File: src/rtl/writeback_pkg.sv
// Shared encodings for the writeback stage: operand sizes, FSM states and the
// beat-count helper used to split memory writes into 32-bit beats.
package writeback_pkg;

    typedef enum logic [1:0] {
        OP_8  = 2'd0,
        OP_16 = 2'd1,
        OP_32 = 2'd2,
        OP_64 = 2'd3
    } wb_opsize_e;

    typedef enum logic [1:0] {
        ST_IDLE = 2'd0,
        ST_REG  = 2'd1,
        ST_MEM  = 2'd2,
        ST_SYS  = 2'd3
    } wb_state_e;

    localparam int WB_MAX_BEATS = 3;
    localparam int WB_BEAT_W    = 2;

    // ceil((off + bytes) / 4); the largest span is 3 + 8 = 11 bytes -> 3 beats.
    function automatic logic [1:0] wb_beat_count(input logic [1:0] off, input logic [1:0] opsize);
        logic [3:0] span;
        span = {2'b00, off} + (4'd1 << opsize) + 4'd3;
        return span[3:2];
    endfunction

endpackage

File: src/rtl/wb_mem_splitter.sv
// Combinational split of one memory write into word-aligned 32-bit beats:
// beat count plus the address, data and byte enables of the selected beat.
module wb_mem_splitter
    import writeback_pkg::*;
(
    input  logic [31:0] i_addr,
    input  logic [1:0]  i_opsize,
    input  logic [63:0] i_result,
    input  logic [1:0]  i_beat,
    output logic [1:0]  o_beats,
    output logic [31:0] o_addr,
    output logic [31:0] o_data,
    output logic [3:0]  o_be
);

    logic [11:0] w_bytes_mask;
    logic [11:0] w_bemask;
    logic [95:0] w_shifted;

    always_comb begin
        case (wb_opsize_e'(i_opsize))
            OP_8:    w_bytes_mask = 12'h001;
            OP_16:   w_bytes_mask = 12'h003;
            OP_32:   w_bytes_mask = 12'h00F;
            default: w_bytes_mask = 12'h0FF;
        endcase
    end

    assign w_shifted = {32'd0, i_result} << {i_addr[1:0], 3'b000};
    assign w_bemask  = w_bytes_mask << i_addr[1:0];
    assign o_beats   = wb_beat_count(i_addr[1:0], i_opsize);
    // Beat addresses wrap naturally modulo 2^32.
    assign o_addr    = {i_addr[31:2], 2'b00} + {28'd0, i_beat, 2'b00};

    always_comb begin
        case (i_beat)
            2'd0: begin
                o_data = w_shifted[31:0];
                o_be   = w_bemask[3:0];
            end
            2'd1: begin
                o_data = w_shifted[63:32];
                o_be   = w_bemask[7:4];
            end
            default: begin
                o_data = w_shifted[95:64];
                o_be   = w_bemask[11:8];
            end
        endcase
    end

endmodule

File: src/rtl/writeback_top.sv
// Writeback stage: accepts one retired op per handshake, commits it to the
// register file or as memory beats, then issues redirect/flush and sys handoff.
module writeback_top
    import writeback_pkg::*;
#(
    parameter int MAX_BEATS = WB_MAX_BEATS,
    parameter int REG_IDX_W = 3
) (
    input  logic                 clk,
    input  logic                 reset,
    input  logic                 wb_valid,
    output logic                 wb_ready,
    input  logic [31:0]          wb_dest_address,
    input  logic [31:0]          wb_dest_reg,
    input  logic [63:0]          wb_result,
    input  logic [1:0]           wb_opsize,
    input  logic                 wb_mem_or_reg,
    input  logic                 wb_to_sys_controller,
    input  logic [31:0]          wb_pc,
    input  logic                 wb_jump_load_address,
    input  logic                 wb_jump_load_cs,
    input  logic [31:0]          wb_cs_out,
    input  logic                 wb_br_misprediction,
    output logic                 rf_we,
    output logic [REG_IDX_W-1:0] rf_idx,
    output logic [63:0]          rf_data,
    output logic [1:0]           rf_size,
    output logic                 mem_req_valid,
    input  logic                 mem_req_ready,
    output logic [31:0]          mem_addr,
    output logic [31:0]          mem_data,
    output logic [3:0]           mem_be,
    output logic                 redirect_valid,
    output logic [31:0]          redirect_eip,
    output logic [15:0]          redirect_cs,
    output logic                 redirect_load_cs,
    output logic                 flush_out,
    output logic                 sys_valid,
    input  logic                 sys_ready,
    output logic [31:0]          sys_pc
);

    localparam logic [WB_BEAT_W-1:0] LAST_BEAT_CAP = WB_BEAT_W'(MAX_BEATS - 1);

    wb_state_e              r_state;
    logic [WB_BEAT_W-1:0]   r_beat;
    logic [31:0]            r_addr;
    logic [REG_IDX_W-1:0]   r_dest;
    logic [63:0]            r_result;
    logic [1:0]             r_opsize;
    logic                   r_to_sys;
    logic [31:0]            r_pc;
    logic                   r_jump_ld;
    logic                   r_jump_cs;
    logic [15:0]            r_cs;
    logic                   r_br_mis;

    logic [1:0]             w_beats;
    logic [31:0]            w_beat_addr;
    logic [31:0]            w_beat_data;
    logic [3:0]             w_beat_be;
    logic                   w_in_mem;
    logic                   w_last_beat;
    logic                   w_leave;
    logic                   w_unused;

    wb_mem_splitter u_splitter (
        .i_addr   (r_addr),
        .i_opsize (r_opsize),
        .i_result (r_result),
        .i_beat   (r_beat),
        .o_beats  (w_beats),
        .o_addr   (w_beat_addr),
        .o_data   (w_beat_data),
        .o_be     (w_beat_be)
    );

    assign w_unused    = &{1'b0, wb_dest_reg[31:REG_IDX_W], wb_cs_out[31:16]};
    assign w_in_mem    = (r_state == ST_MEM);
    assign w_last_beat = (r_beat == w_beats - 2'd1) || (r_beat == LAST_BEAT_CAP);
    // Commit finishes on this cycle's edge: the REG cycle, or the final beat handshake.
    assign w_leave     = (r_state == ST_REG) || (w_in_mem && mem_req_ready && w_last_beat);

    always_ff @(posedge clk or posedge reset) begin
        if (reset) begin
            r_state   <= ST_IDLE;
            r_beat    <= '0;
            r_addr    <= '0;
            r_dest    <= '0;
            r_result  <= '0;
            r_opsize  <= '0;
            r_to_sys  <= 1'b0;
            r_pc      <= '0;
            r_jump_ld <= 1'b0;
            r_jump_cs <= 1'b0;
            r_cs      <= '0;
            r_br_mis  <= 1'b0;
        end else begin
            case (r_state)
                ST_IDLE: begin
                    if (wb_valid) begin
                        r_addr    <= wb_dest_address;
                        r_dest    <= wb_dest_reg[REG_IDX_W-1:0];
                        r_result  <= wb_result;
                        r_opsize  <= wb_opsize;
                        r_to_sys  <= wb_to_sys_controller;
                        r_pc      <= wb_pc;
                        r_jump_ld <= wb_jump_load_address;
                        r_jump_cs <= wb_jump_load_cs;
                        r_cs      <= wb_cs_out[15:0];
                        r_br_mis  <= wb_br_misprediction;
                        r_beat    <= '0;
                        r_state   <= wb_mem_or_reg ? ST_MEM : ST_REG;
                    end
                end
                ST_REG: begin
                    r_state <= r_to_sys ? ST_SYS : ST_IDLE;
                end
                ST_MEM: begin
                    if (mem_req_ready) begin
                        if (w_last_beat) begin
                            r_state <= r_to_sys ? ST_SYS : ST_IDLE;
                        end else begin
                            r_beat <= r_beat + 2'd1;
                        end
                    end
                end
                ST_SYS: begin
                    if (sys_ready) begin
                        r_state <= ST_IDLE;
                    end
                end
                default: r_state <= ST_IDLE;
            endcase
        end
    end

    assign wb_ready         = (r_state == ST_IDLE);
    assign rf_we            = (r_state == ST_REG);
    assign rf_idx           = r_dest;
    assign rf_data          = r_result;
    assign rf_size          = r_opsize;

    assign mem_req_valid    = w_in_mem;
    assign mem_addr         = w_in_mem ? w_beat_addr : 32'd0;
    assign mem_data         = w_in_mem ? w_beat_data : 32'd0;
    assign mem_be           = w_in_mem ? w_beat_be   : 4'd0;

    assign redirect_valid   = w_leave && (r_br_mis || r_jump_ld);
    assign flush_out        = redirect_valid;
    assign redirect_eip     = r_result[31:0];
    assign redirect_cs      = r_cs;
    assign redirect_load_cs = r_jump_cs;

    assign sys_valid        = (r_state == ST_SYS);
    assign sys_pc           = r_pc;

endmodule

File: config.mk
export PLATFORM = ihp-sg13g2
export DESIGN_NAME = writeback_top
export DESIGN_NICKNAME = d
export VERILOG_FILES = /design/src/rtl/writeback_pkg.sv /design/src/rtl/wb_mem_splitter.sv /design/src/rtl/writeback_top.sv
export SDC_FILE = /design/constraint.sdc
export NUM_CORES = 1
export LEC_CHECK = 0
export BUFFER_PORTS_ARGS = -buffer_cell sg13g2_buf_2
export CAP_MARGIN = 20
export CORE_UTILIZATION = 35
export CTS_CLUSTER_DIAMETER = 60
export DETAILED_ROUTE_END_ITERATION = 12
export PLACE_DENSITY = 0.58
export SKIP_CTS_REPAIR_TIMING = 1
export SLEW_MARGIN = 20
export SYNTH_ARGS = -nofsm -noshare
export SYNTH_HDL_FRONTEND = slang
export SYNTH_HIERARCHICAL = 1
export SYNTH_SLANG_ARGS = --single-unit
File: constraint.sdc
create_clock -name clk -period 10 [get_ports clk]
set_input_delay 2 -clock clk [delete_from_list [all_inputs] [get_ports clk]]
set_output_delay 2 -clock clk [all_outputs]
set_load 0.02 [all_outputs]
* Word level (Yosys, flattened, before mapping) *
Cells that the tools add are included.

cells by class
  shift-type cells = 3
  reduce and logical (&&, ||, !) cells = 13
  multipliers = 0
  eq/ne operators = 13
  bitwise gates (word level) = 0
  add/sub/neg operators = 5
  $lt $le $gt $ge = 0
  multiplexer cells = 17
  div/mod/pow operators = 0

operators with widths
  operator                                             count
  << shifter 64 x 5 -> 96 bit                          1
  two-way mux 32 bit                                   2
  case mux 32 bit (2 select lines)                     1
  adder 32 x 4 -> 32 bit                               1
  case mux 8 bit (3 select lines)                      1
  two-way mux 2 bit                                    9
  << shifter 8 x 2 -> 12 bit                           1
  equality test 2 bit, second input constant           4
  case mux 2 bit (4 select lines)                      1
  case mux 4 bit (2 select lines)                      1
  AND reduction 4 bit                                  2
  equality test 2 x 1 -> 1 bit, second input constant  3
  logical NOT 2 bit                                    3
  != test 2 bit, second input constant                 3
  adder 2 x 4 -> 4 bit                                 1
  adder 4 x 2 -> 4 bit, second input constant          1
  two-way mux 4 bit                                    1
  != test 2 x 1 -> 1 bit, second input constant        2
  case mux 2 bit (2 select lines)                      1
  << shifter 1 x 2 -> 4 bit, first input constant      1
  logical AND 1 bit                                    3
  logical OR 1 bit                                     3
  adder 2 x 1 -> 2 bit, second input constant          1
  equality test 2 bit                                  1
  3 further kinds                                      3

storage, ports and cells
  RAM bits = 0
  memories = 0
  bits in latches = 0
  word-level logic and storage cells = 63
  output and inout port bits = 224
  input port bits = 204
  bits in registers = 157
  bits in read-only memories = 0

* Longest topological paths before layout *
Gate-level depths: netlist of run 1.

  depth after elaboration = 9
  depth in mapped cells = 13
  mapped depth without buffers = 9

* Hierarchy *
Netlist of run 1, hierarchy kept.

by module, submodules not included
  module           area each (µm²)  cells an instance  sequential area each (µm²)  instances
  writeback_top    12,339.7         480                7,691.2                     1
  wb_mem_splitter  4,143.7          348                0.0                         1

* Worst setup path after synthesis of run 1 *
OpenSTA, ideal clock, no wires.

  path type = input to output
  from = in mem_req_ready
  to = out redirect_valid
  cell stages on the path = 3
  arrival time = 2.386 ns
  slack = 5.614 ns
  required time = 8.000 ns
  buffers on the path = 1
  path through = a21oi_1 -> nor2_1 -> buf_1

on the way
  word-level cells in the longest chain between the ends = 4

ends and longest elaborated chain
  element                         RTL line              text
  start, declared                 writeback_top.sv:29   input logic mem_req_ready,
  logical AND 1 bit (2 in a row)  writeback_top.sv:82   assign w_leave = (r_state == ST_REG) || (w_in_mem && mem_req_ready && w_last_beat);
  logical OR 1 bit                writeback_top.sv:82
  logical AND 1 bit               writeback_top.sv:149  assign redirect_valid = w_leave && (r_br_mis || r_jump_ld);
  end, declared                   writeback_top.sv:33   output logic redirect_valid,

No other way between the ends.

* Worst setup path in the final report of run 1 *
Same ends and word-level chain as after synthesis.

==> results of run 1 <==
## per-stage QoR
stage / std cells / power [mW] / hold slack, ns
after floorplan: 829 / 2.63 / 0.297
after global placement: 1211 / 3.20 / 0.308
after detailed placement: 1211 / 3.21 / 0.310
after CTS: 1263 / 3.92 / 0.318
after global routing: 1263 / 4.11 / 0.321
final: 1263 / 3.90 / 0.313
## Yosys cell counts (all sizes together) (13+ instances only)
cell	number	area, um2
nor2	16	127
mux2	202	3670
and2	81	737
o21ai	30	272
a21oi	25	232
a221oi	21	305
xnor2	20	290
nand4	13	142
dfrbpq	157	7690
nand2	37	269
buf	101	1230
nand3	20	181
## logic make-up after synthesis
logic type	Yosys count	share of synthesized area, %
buf+inv	111	7.83
other cells	1	0.0440
compound gates	89	5.79
xor+xnor	32	2.82
mux	210	24.1
simple gates	228	12.8
flops	157	46.7
## layout make-up
cell class / instances / area, um2 / share of cell area [%]
multi-input combinational: 559 / 7500 / 35.7
inverter: 10 / 56.2 / 0.268
clock inverter: 3 / 16.3 / 0.0779
clock buffer: 49 / 1500 / 7.17
sequential: 157 / 7690 / 36.7
timing repair buffer: 483 / 4190 / 20.0
tie: 2 / 14.5 / 0.0692
## metal layers
layer	vias to the layer above	global-route usage [%]
Metal5	-	0
Metal3	100	14.2
Metal1	3897	-
Metal2	3495	22.6
Metal4	0	0.0204
## report_power, final
| part | total (mW) | switching (mW) | internal, mW |
|---|---|---|---|
| sequential | 1.50 | 0.221 | 1.28 |
| combinational | 1.69 | 0.889 | 0.801 |
| clock | 0.704 | 0.227 | 0.475 |
## worst max-delay path by stage
| stage | from | end | slack, ns |
|---|---|---|---|
| global route | mem_req_ready | flush_out | 5.55 |
| detailed placement | mem_req_ready | redirect_valid | 5.62 |
| CTS | mem_req_ready | redirect_valid | 5.61 |
| floorplan | reset | r_addr[0] | 5.12 |
| finish | mem_req_ready | redirect_valid | 5.61 |
| global placement | mem_req_ready | redirect_valid | 5.61 |
## registers in the layout, indices dropped and copies added (netlist names)
register,cells
r_addr,32
r_beat,2
r_state,2
rf_idx,3
rf_data,64
rf_size,2
redirect_cs,16
redirect_load_cs,1
r_br_mis,1
sys_pc,32
r_jump_ld,1
r_to_sys,1
==> results.md, run 1 <==
- The flow ran to the end, but the final reports show violations.
- The final reports fail on fanout limit.
- In the final layout, the share of cells above drive strength 1 is 34.6%.
- The slack of the critical path is 5.61 ns.
- The clock tree skew after final layout is 0.00689 ns.
- The number of warnings issued by yosys is 4.
- For this design the top-level I/O count stands at 428.
- Clock-pin slew was measured on the worst setup and hold paths at 0.02 ns.
- Leaving out fill and tap cells, the most frequent cell in the layout is sg13g2_buf_2.
- For this block, wires on Metal2 add up to 24.2 mm.
- The number of clock sinks seen by CTS is 157.
- The first global-routing pass estimated 64.5 mm of wire.
- The final number of hold-violating endpoints is 0.
- Detailed routing inserted a total of 7492 vias.
- The startpoint-to-endpoint class of the critical path is primary input to primary output.
- The total CTS buffers is 49.
- Among all stages on the critical path, the largest delay is contributed by sg13g2_buf_2.
- The starting density of the core is 35.3%.
- The total power density per cell area is 186 nW/um2.
- The terminating pin of the worst hold path is sys_pc[18].
- The pre-antenna-repair detailed-routing pass consisted of 4 iterations.
- The number of antenna repair diodes is 0.
- The summed negative setup slack over all endpoints is 0 ns.
- The height of the chip is 252 um.
- The via count of the first global-routing pass is 8021.
- The worst stage delay on the critical path is 0.13 ns.
- The routability congestion estimate from global placement is 0.586.
- The floorplan step set the die width to 252 um.
- The post-synth design cell area is 16500 um2.
- The cell count after synthesis came out at 828.
- Timing would allow up to 0.228 GHz.
- The number of filler instances in the final layout is 2772.
- The detail route stage leaves a number of antenna-violating nets equal to 0.
- The post-synthesis average cell area is 19.9 um2.
- After floorplanning, the core was sized to cover 46600 um2.
- The placed instances occupy a cell area of 19500 um2.
- At the pin with the least slew margin, the transition time is 0.469 ns.
- The most used flip-flop cell after synthesis is sg13g2_dfrbpq_1.
- With fillers left out, the area of the finished cells amounts to 21000 um2.
- In this run, distinct cell masters in the synthesized netlist total 36.
- The floorplan has 57 rows.
- For the worst-skew pair, the clock arrives at the later sink with an insertion delay of 0.37 ns.
- The worst endpoint data arrival time is 2.39 ns.
- After the first detailed-routing iteration, the DRC count stood at 356.
- The initial antenna violation count is 0.
- Global routing finished with a remaining overflow of 0.
- The minimum setup slack among reg-to-reg paths is 7.59 ns.
- The TritonCTS clock tree is done.
- The destination of the worst register-to-register timing path is sys_pc[18].
- The library cells used most frequently in the layout, excluding fill and tap cells, are sg13g2_buf_2 (380), sg13g2_mux2_1 (202), sg13g2_dfrbpq_1 (157), sg13g2_buf_1 (103), sg13g2_and2_1 (80).
- From synthesis to final layout, the design area changed by 27.2%.
- The minimum clock period after layout is 4.39 ns.
- The routed design has 44.4 mm of wire.
- The number of gates on the worst path with buffers counted is 4.
- In the detailed route, the total length drawn on Metal3 is 19.5 mm.
- The number of endpoints failing setup at the final stage is 0.
- Port buffering added 380 buffers.
- Together, buffers and inverters on the worst path number 2.
- For this run, design rule violations remaining after detail routing come to 0.
- The critical path data required time is 8.00 ns.
- In this run the top signal layer used is Metal4.
- The startpoint identified for the worst hold timing path is sys_pc[18].
- The worst setup path is captured at a primary output.
- The setup slack at placement is 5.62 ns.
- Along the worst path, the maximum fanout reaches 4.
- The final net count is 1466.
- Once detailed placement completed, the half-perimeter wirelength came to 36.1 mm.
- The post-synthesis register bit count is 157.
- In this run the critical register-to-register path is launched from r_state[1].
- Summing the sequential cell areas from Yosys gives 46.7% of the chip area.
- The master cell of the clock root buffer is sg13g2_buf_8.
- During tapcell insertion the tool placed 0 well taps.
- The H-tree depth is 5.
- Setup repair after global routing left no endpoint under its margin.
- The routed via count divided by cell count is 5.93.
- Along the worst hold path, the cell count comes to 1.
- The largest net degree at the start of global routing is 17.
- The worst setup path is launched from a primary input.
- The cell occurring most often along the worst timing path is sg13g2_buf_2.
- The routed wirelength normalized by instance count is 35.1 um.
- The max-fanout violation count was 1.
- The number of buffers on the longest clock path is 3.
- After layout, the worst path uses 43.9% of the clock period.
- The worst min-delay path category is register to register.
- The routed length on Metal4 is 605 um.
- The utilization after layout is 45.0%.
- The number of pins exceeding their max-slew limit in the final report is 0.
- The critical path goes through buf_2, a21oi_1, nor2_1, buf_2.
- The area of the die is 63500 um2.
- The leakage power of the design is 1760 nW.
- Measured against its own limit, the worst slew margin works out to 81.3%.
- Measured in cells, the most critical reg-to-reg path has a length of 10.
- The worst-case IR drop observed on VDD is 0.00237 V.
- Grouping stages by cell kind, the critical path spends the most delay in buffers and inverters.
- The total global-route track usage is 8.98%.
- Max-cap violations in this run came to 0.
Note: power is estimated with default switching activity, not from simulation.
==> run 2, diff against run 1 <==
Clock period 10 ns to 4.3 ns, I/O delays scaled along.
==> run 2 against run 1 <==
Compared with the run above: the flow still finishes with violations (fanout limit); die area did not move; power is 130% higher; register-to-register slack got worse by 5.1 ns; non-clock buffer count up 3; global-route usage about the same; first-iteration DRC count increased by 5.9%; clock-buffer cell count unchanged; clock skew up 0.013 ns; routed wire length is 0.63% higher; largest power group unchanged.
==> results.md, run 2 (same netlist as run 1, synthesis figures left out) <==
- The run finished, with violations left.
- The checks that failed: fanout limit.
- The summed negative setup slack over all endpoints is 0 ns (unchanged).
- The routed wirelength normalized by instance count is 35.3 um (+0.39%).
- The clock edge transition at the registers on the reported setup and hold paths is 0.03 ns (about the same).
- The critical path data required time is 3.44 ns (-4.56 ns).
- The path class of the tightest hold or removal check is register to register.
- The routed length on Metal4 is 925 um (+53%).
- The routed length on Metal2 came to 24.1 mm (-0.73%).
- The number of placed cells counting well taps is 1214 (+0.25%).
- The number of filler instances in the final layout came to 2831 (+2.1%).
- The remaining antenna violation count after routing is 0 (unchanged).
- The total power density per cell area is 432 nW/um2 (+130%).
- The net switching component of the power came to 3.11 mW (+130%).
- The library cell used most frequently in the layout, excluding fill and tap cells, is sg13g2_buf_2.
- The fraction of final layout cells sized beyond drive strength 1 is 34.8% (+0.15 points).
- The relative contribution of combinational cells to total power is 43.4% (about the same).
- The slew of the pin with the lowest slew margin is 0.423 ns (-0.0460 ns).
- The share of total power consumed by net switching is 34.3% (about the same).
- The number of buffers on the longest clock path was 3 (unchanged).
- The number of pins exceeding their max-slew limit in the final report is 0 (unchanged).
- The die outline width is 252 um (unchanged).
- The worst endpoint data arrival time is 1.98 ns (-0.41 ns).
- The logic depth of the worst register-to-register path came to 7 (-3).
- The global-route wire length before repair is 64.8 mm (+0.55%).
- The via count is 7634 (+1.9%).
- The count of port buffers added during placement was 380 (unchanged).
- The number of flip-flops under the largest register name is 64 (unchanged).
- The number of detailed-route iterations in the first pass is 4 (unchanged).
- The leakage power of the design came to 1750 nW (-0.71%).
- The number of maximum-capacitance violations was 0 (unchanged).
- The number of antenna repair diodes is 0 (unchanged).
- The worst hold path depth came to 1 (unchanged).
- The final number of hold-violating endpoints is 0 (unchanged).
- The total CTS buffers is 49 (unchanged).
- The relative slew slack is 83.1% (+1.8 points).
- The initial antenna violation count is 0 (unchanged).
- The startpoint-to-endpoint class of the critical path is register to primary output.
- The worst hold margin is 0.315 ns (+0.00211 ns).
- The highest metal layer carrying signal wires in the routed design is Metal5.
- The minimum clock period after layout is 2.84 ns.
- The count of non-filler cells in the finished layout is 1266 (+0.24%).
- The well tap count was 0 (unchanged).
- The core box area was 46600 um2 (unchanged).
- The sort of element at the end of the critical path is a primary output.
- The number of core rows is 57 (unchanged).
- The total area of multi-input combinational cells was 7500 um2 (unchanged).
- The share of the clock period used by the worst path after layout is 66.1%.
- The routability congestion estimate from global placement is 0.580 (-1.1%).
- The clock latency on the worst-skew pair came to 0.38 ns (about the same).
- The height of the chip is 252 um (unchanged).
- The root buffer cell chosen for the clock tree is sg13g2_buf_8.
- The starting DRC count in detailed routing is 377 (+5.9%).
- The total global-route track usage is 9.03% (+0.046 points).
- The number of endpoints failing setup at the final stage is 0 (unchanged).
- The maximum resistive drop on vdd is 0.00614 V (+160%).
- The starting density of the core was 35.3% (unchanged).
- The total routed wirelength is 44.6 mm (+0.63%).
- The residual overflow from global routing is 0 (unchanged).
- The routed via count divided by cell count is 6.03 (+1.7%).
- The final net count is 1469 (+0.20%).
- The internal power is 5.95 mW (+130%).
- Derived from the worst setup path, the maximum achievable clock frequency is 0.352 GHz.
- The detailed-route DRC error count is 0 (unchanged).
- The via count of the first global-routing pass is 8153 (+1.6%).
- STA classifies the critical path startpoint as a register.
- The area growth from synthesis to final layout is 27.4%.
- The clock tree skew after final layout was 0.0199 ns (+0.0130 ns).
- The clock network power share is 18.1% (about the same).
- The number of clock sinks seen by CTS is 157 (unchanged).
- The critical-path maximum fanout is 8 (+4).
- The area of the die came to 63500 um2 (unchanged).
- The portion of total power attributed to sequential cells is 38.6% (about the same).
- The post-DP HPWL came to 36.2 mm (+0.27%).
- The largest net degree at the start of global routing was 17 (unchanged).
- The sum of Metal3 wire segment lengths after detailed routing came to 19.6 mm (+0.66%).
- Setup repair after global routing left no endpoint under its margin.
- In the layout the commonest cells are sg13g2_buf_2 (383), sg13g2_mux2_1 (202), sg13g2_dfrbpq_1 (157), sg13g2_buf_1 (103), sg13g2_and2_1 (80).
- TritonCTS built the clock tree.
- The number of primary I/O pins is 428 (unchanged).
- The utilization after layout is 45.0% (+0.058 points).
- The H-tree depth is 5 (unchanged).
- The max-fanout violation count was 1 (unchanged).
- The total area of sequential cells is 7690 um2 (unchanged).
## run 2: final timing paths
kind	from	end	slack, ns
max	r_addr[0]	flush_out	1.46
min	sys_pc[9]	sys_pc[9]	0.32
max reg2reg	r_state[1]	sys_pc[30]	2.53
min reg2reg	sys_pc[9]	sys_pc[9]	0.32
max in group asynchronous	reset	rf_data[34]	2.40
min in group asynchronous	reset	sys_pc[31]	0.90
## run 2: stage by stage
stage	setup slack [ns]	instance area [um2]	total power, mW
6_report	1.46	21000	9.06
5_1_grt	1.25	21000	9.56
4_1_cts	1.45	21000	9.13
3_5_place_dp	1.85	19500	7.46
3_3_place_gp	1.86	19500	7.43
2_1_floorplan	0.559	16500	6.11
## run 2: routing by layer
metal	vias to the layer above	track usage, %
Metal5	-	0
Metal4	2	0.0814
Metal3	117	14.3
Metal2	3605	22.6
Metal1	3910	-
## run 2: layout make-up
cell class	count	area share [%]
Clock buffer	49	7.16
Clock inverter	3	0.0778
Inverter	10	0.268
Multi-Input combinational cell	559	35.7
Sequential cell	157	36.6
Tie cell	2	0.0691
Timing Repair Buffer	486	20.1
## run 2: worst max-delay path, cell delays in order, from the launching register on
cell and delay, ns:
sg13g2_dfrbpq_1 0.26, sg13g2_buf_1 0.19, sg13g2_inv_1 0.11, sg13g2_o21ai_1 0.11, sg13g2_a22oi_1 0.11, sg13g2_a221oi_1 0.30
sg13g2_and2_2 0.20, sg13g2_a21oi_1 0.07, sg13g2_nor2_1 0.13, sg13g2_buf_2 0.14
## run 2: power by group through the flow
stage	combinational, mW	sequential (mW)	clock, mW
CTS	3.95	3.51	1.66
floorplan	2.47	3.64	0
detailed placement	3.94	3.52	0
global route	4.22	3.59	1.74
finish	3.93	3.50	1.64
global placement	3.92	3.51	0
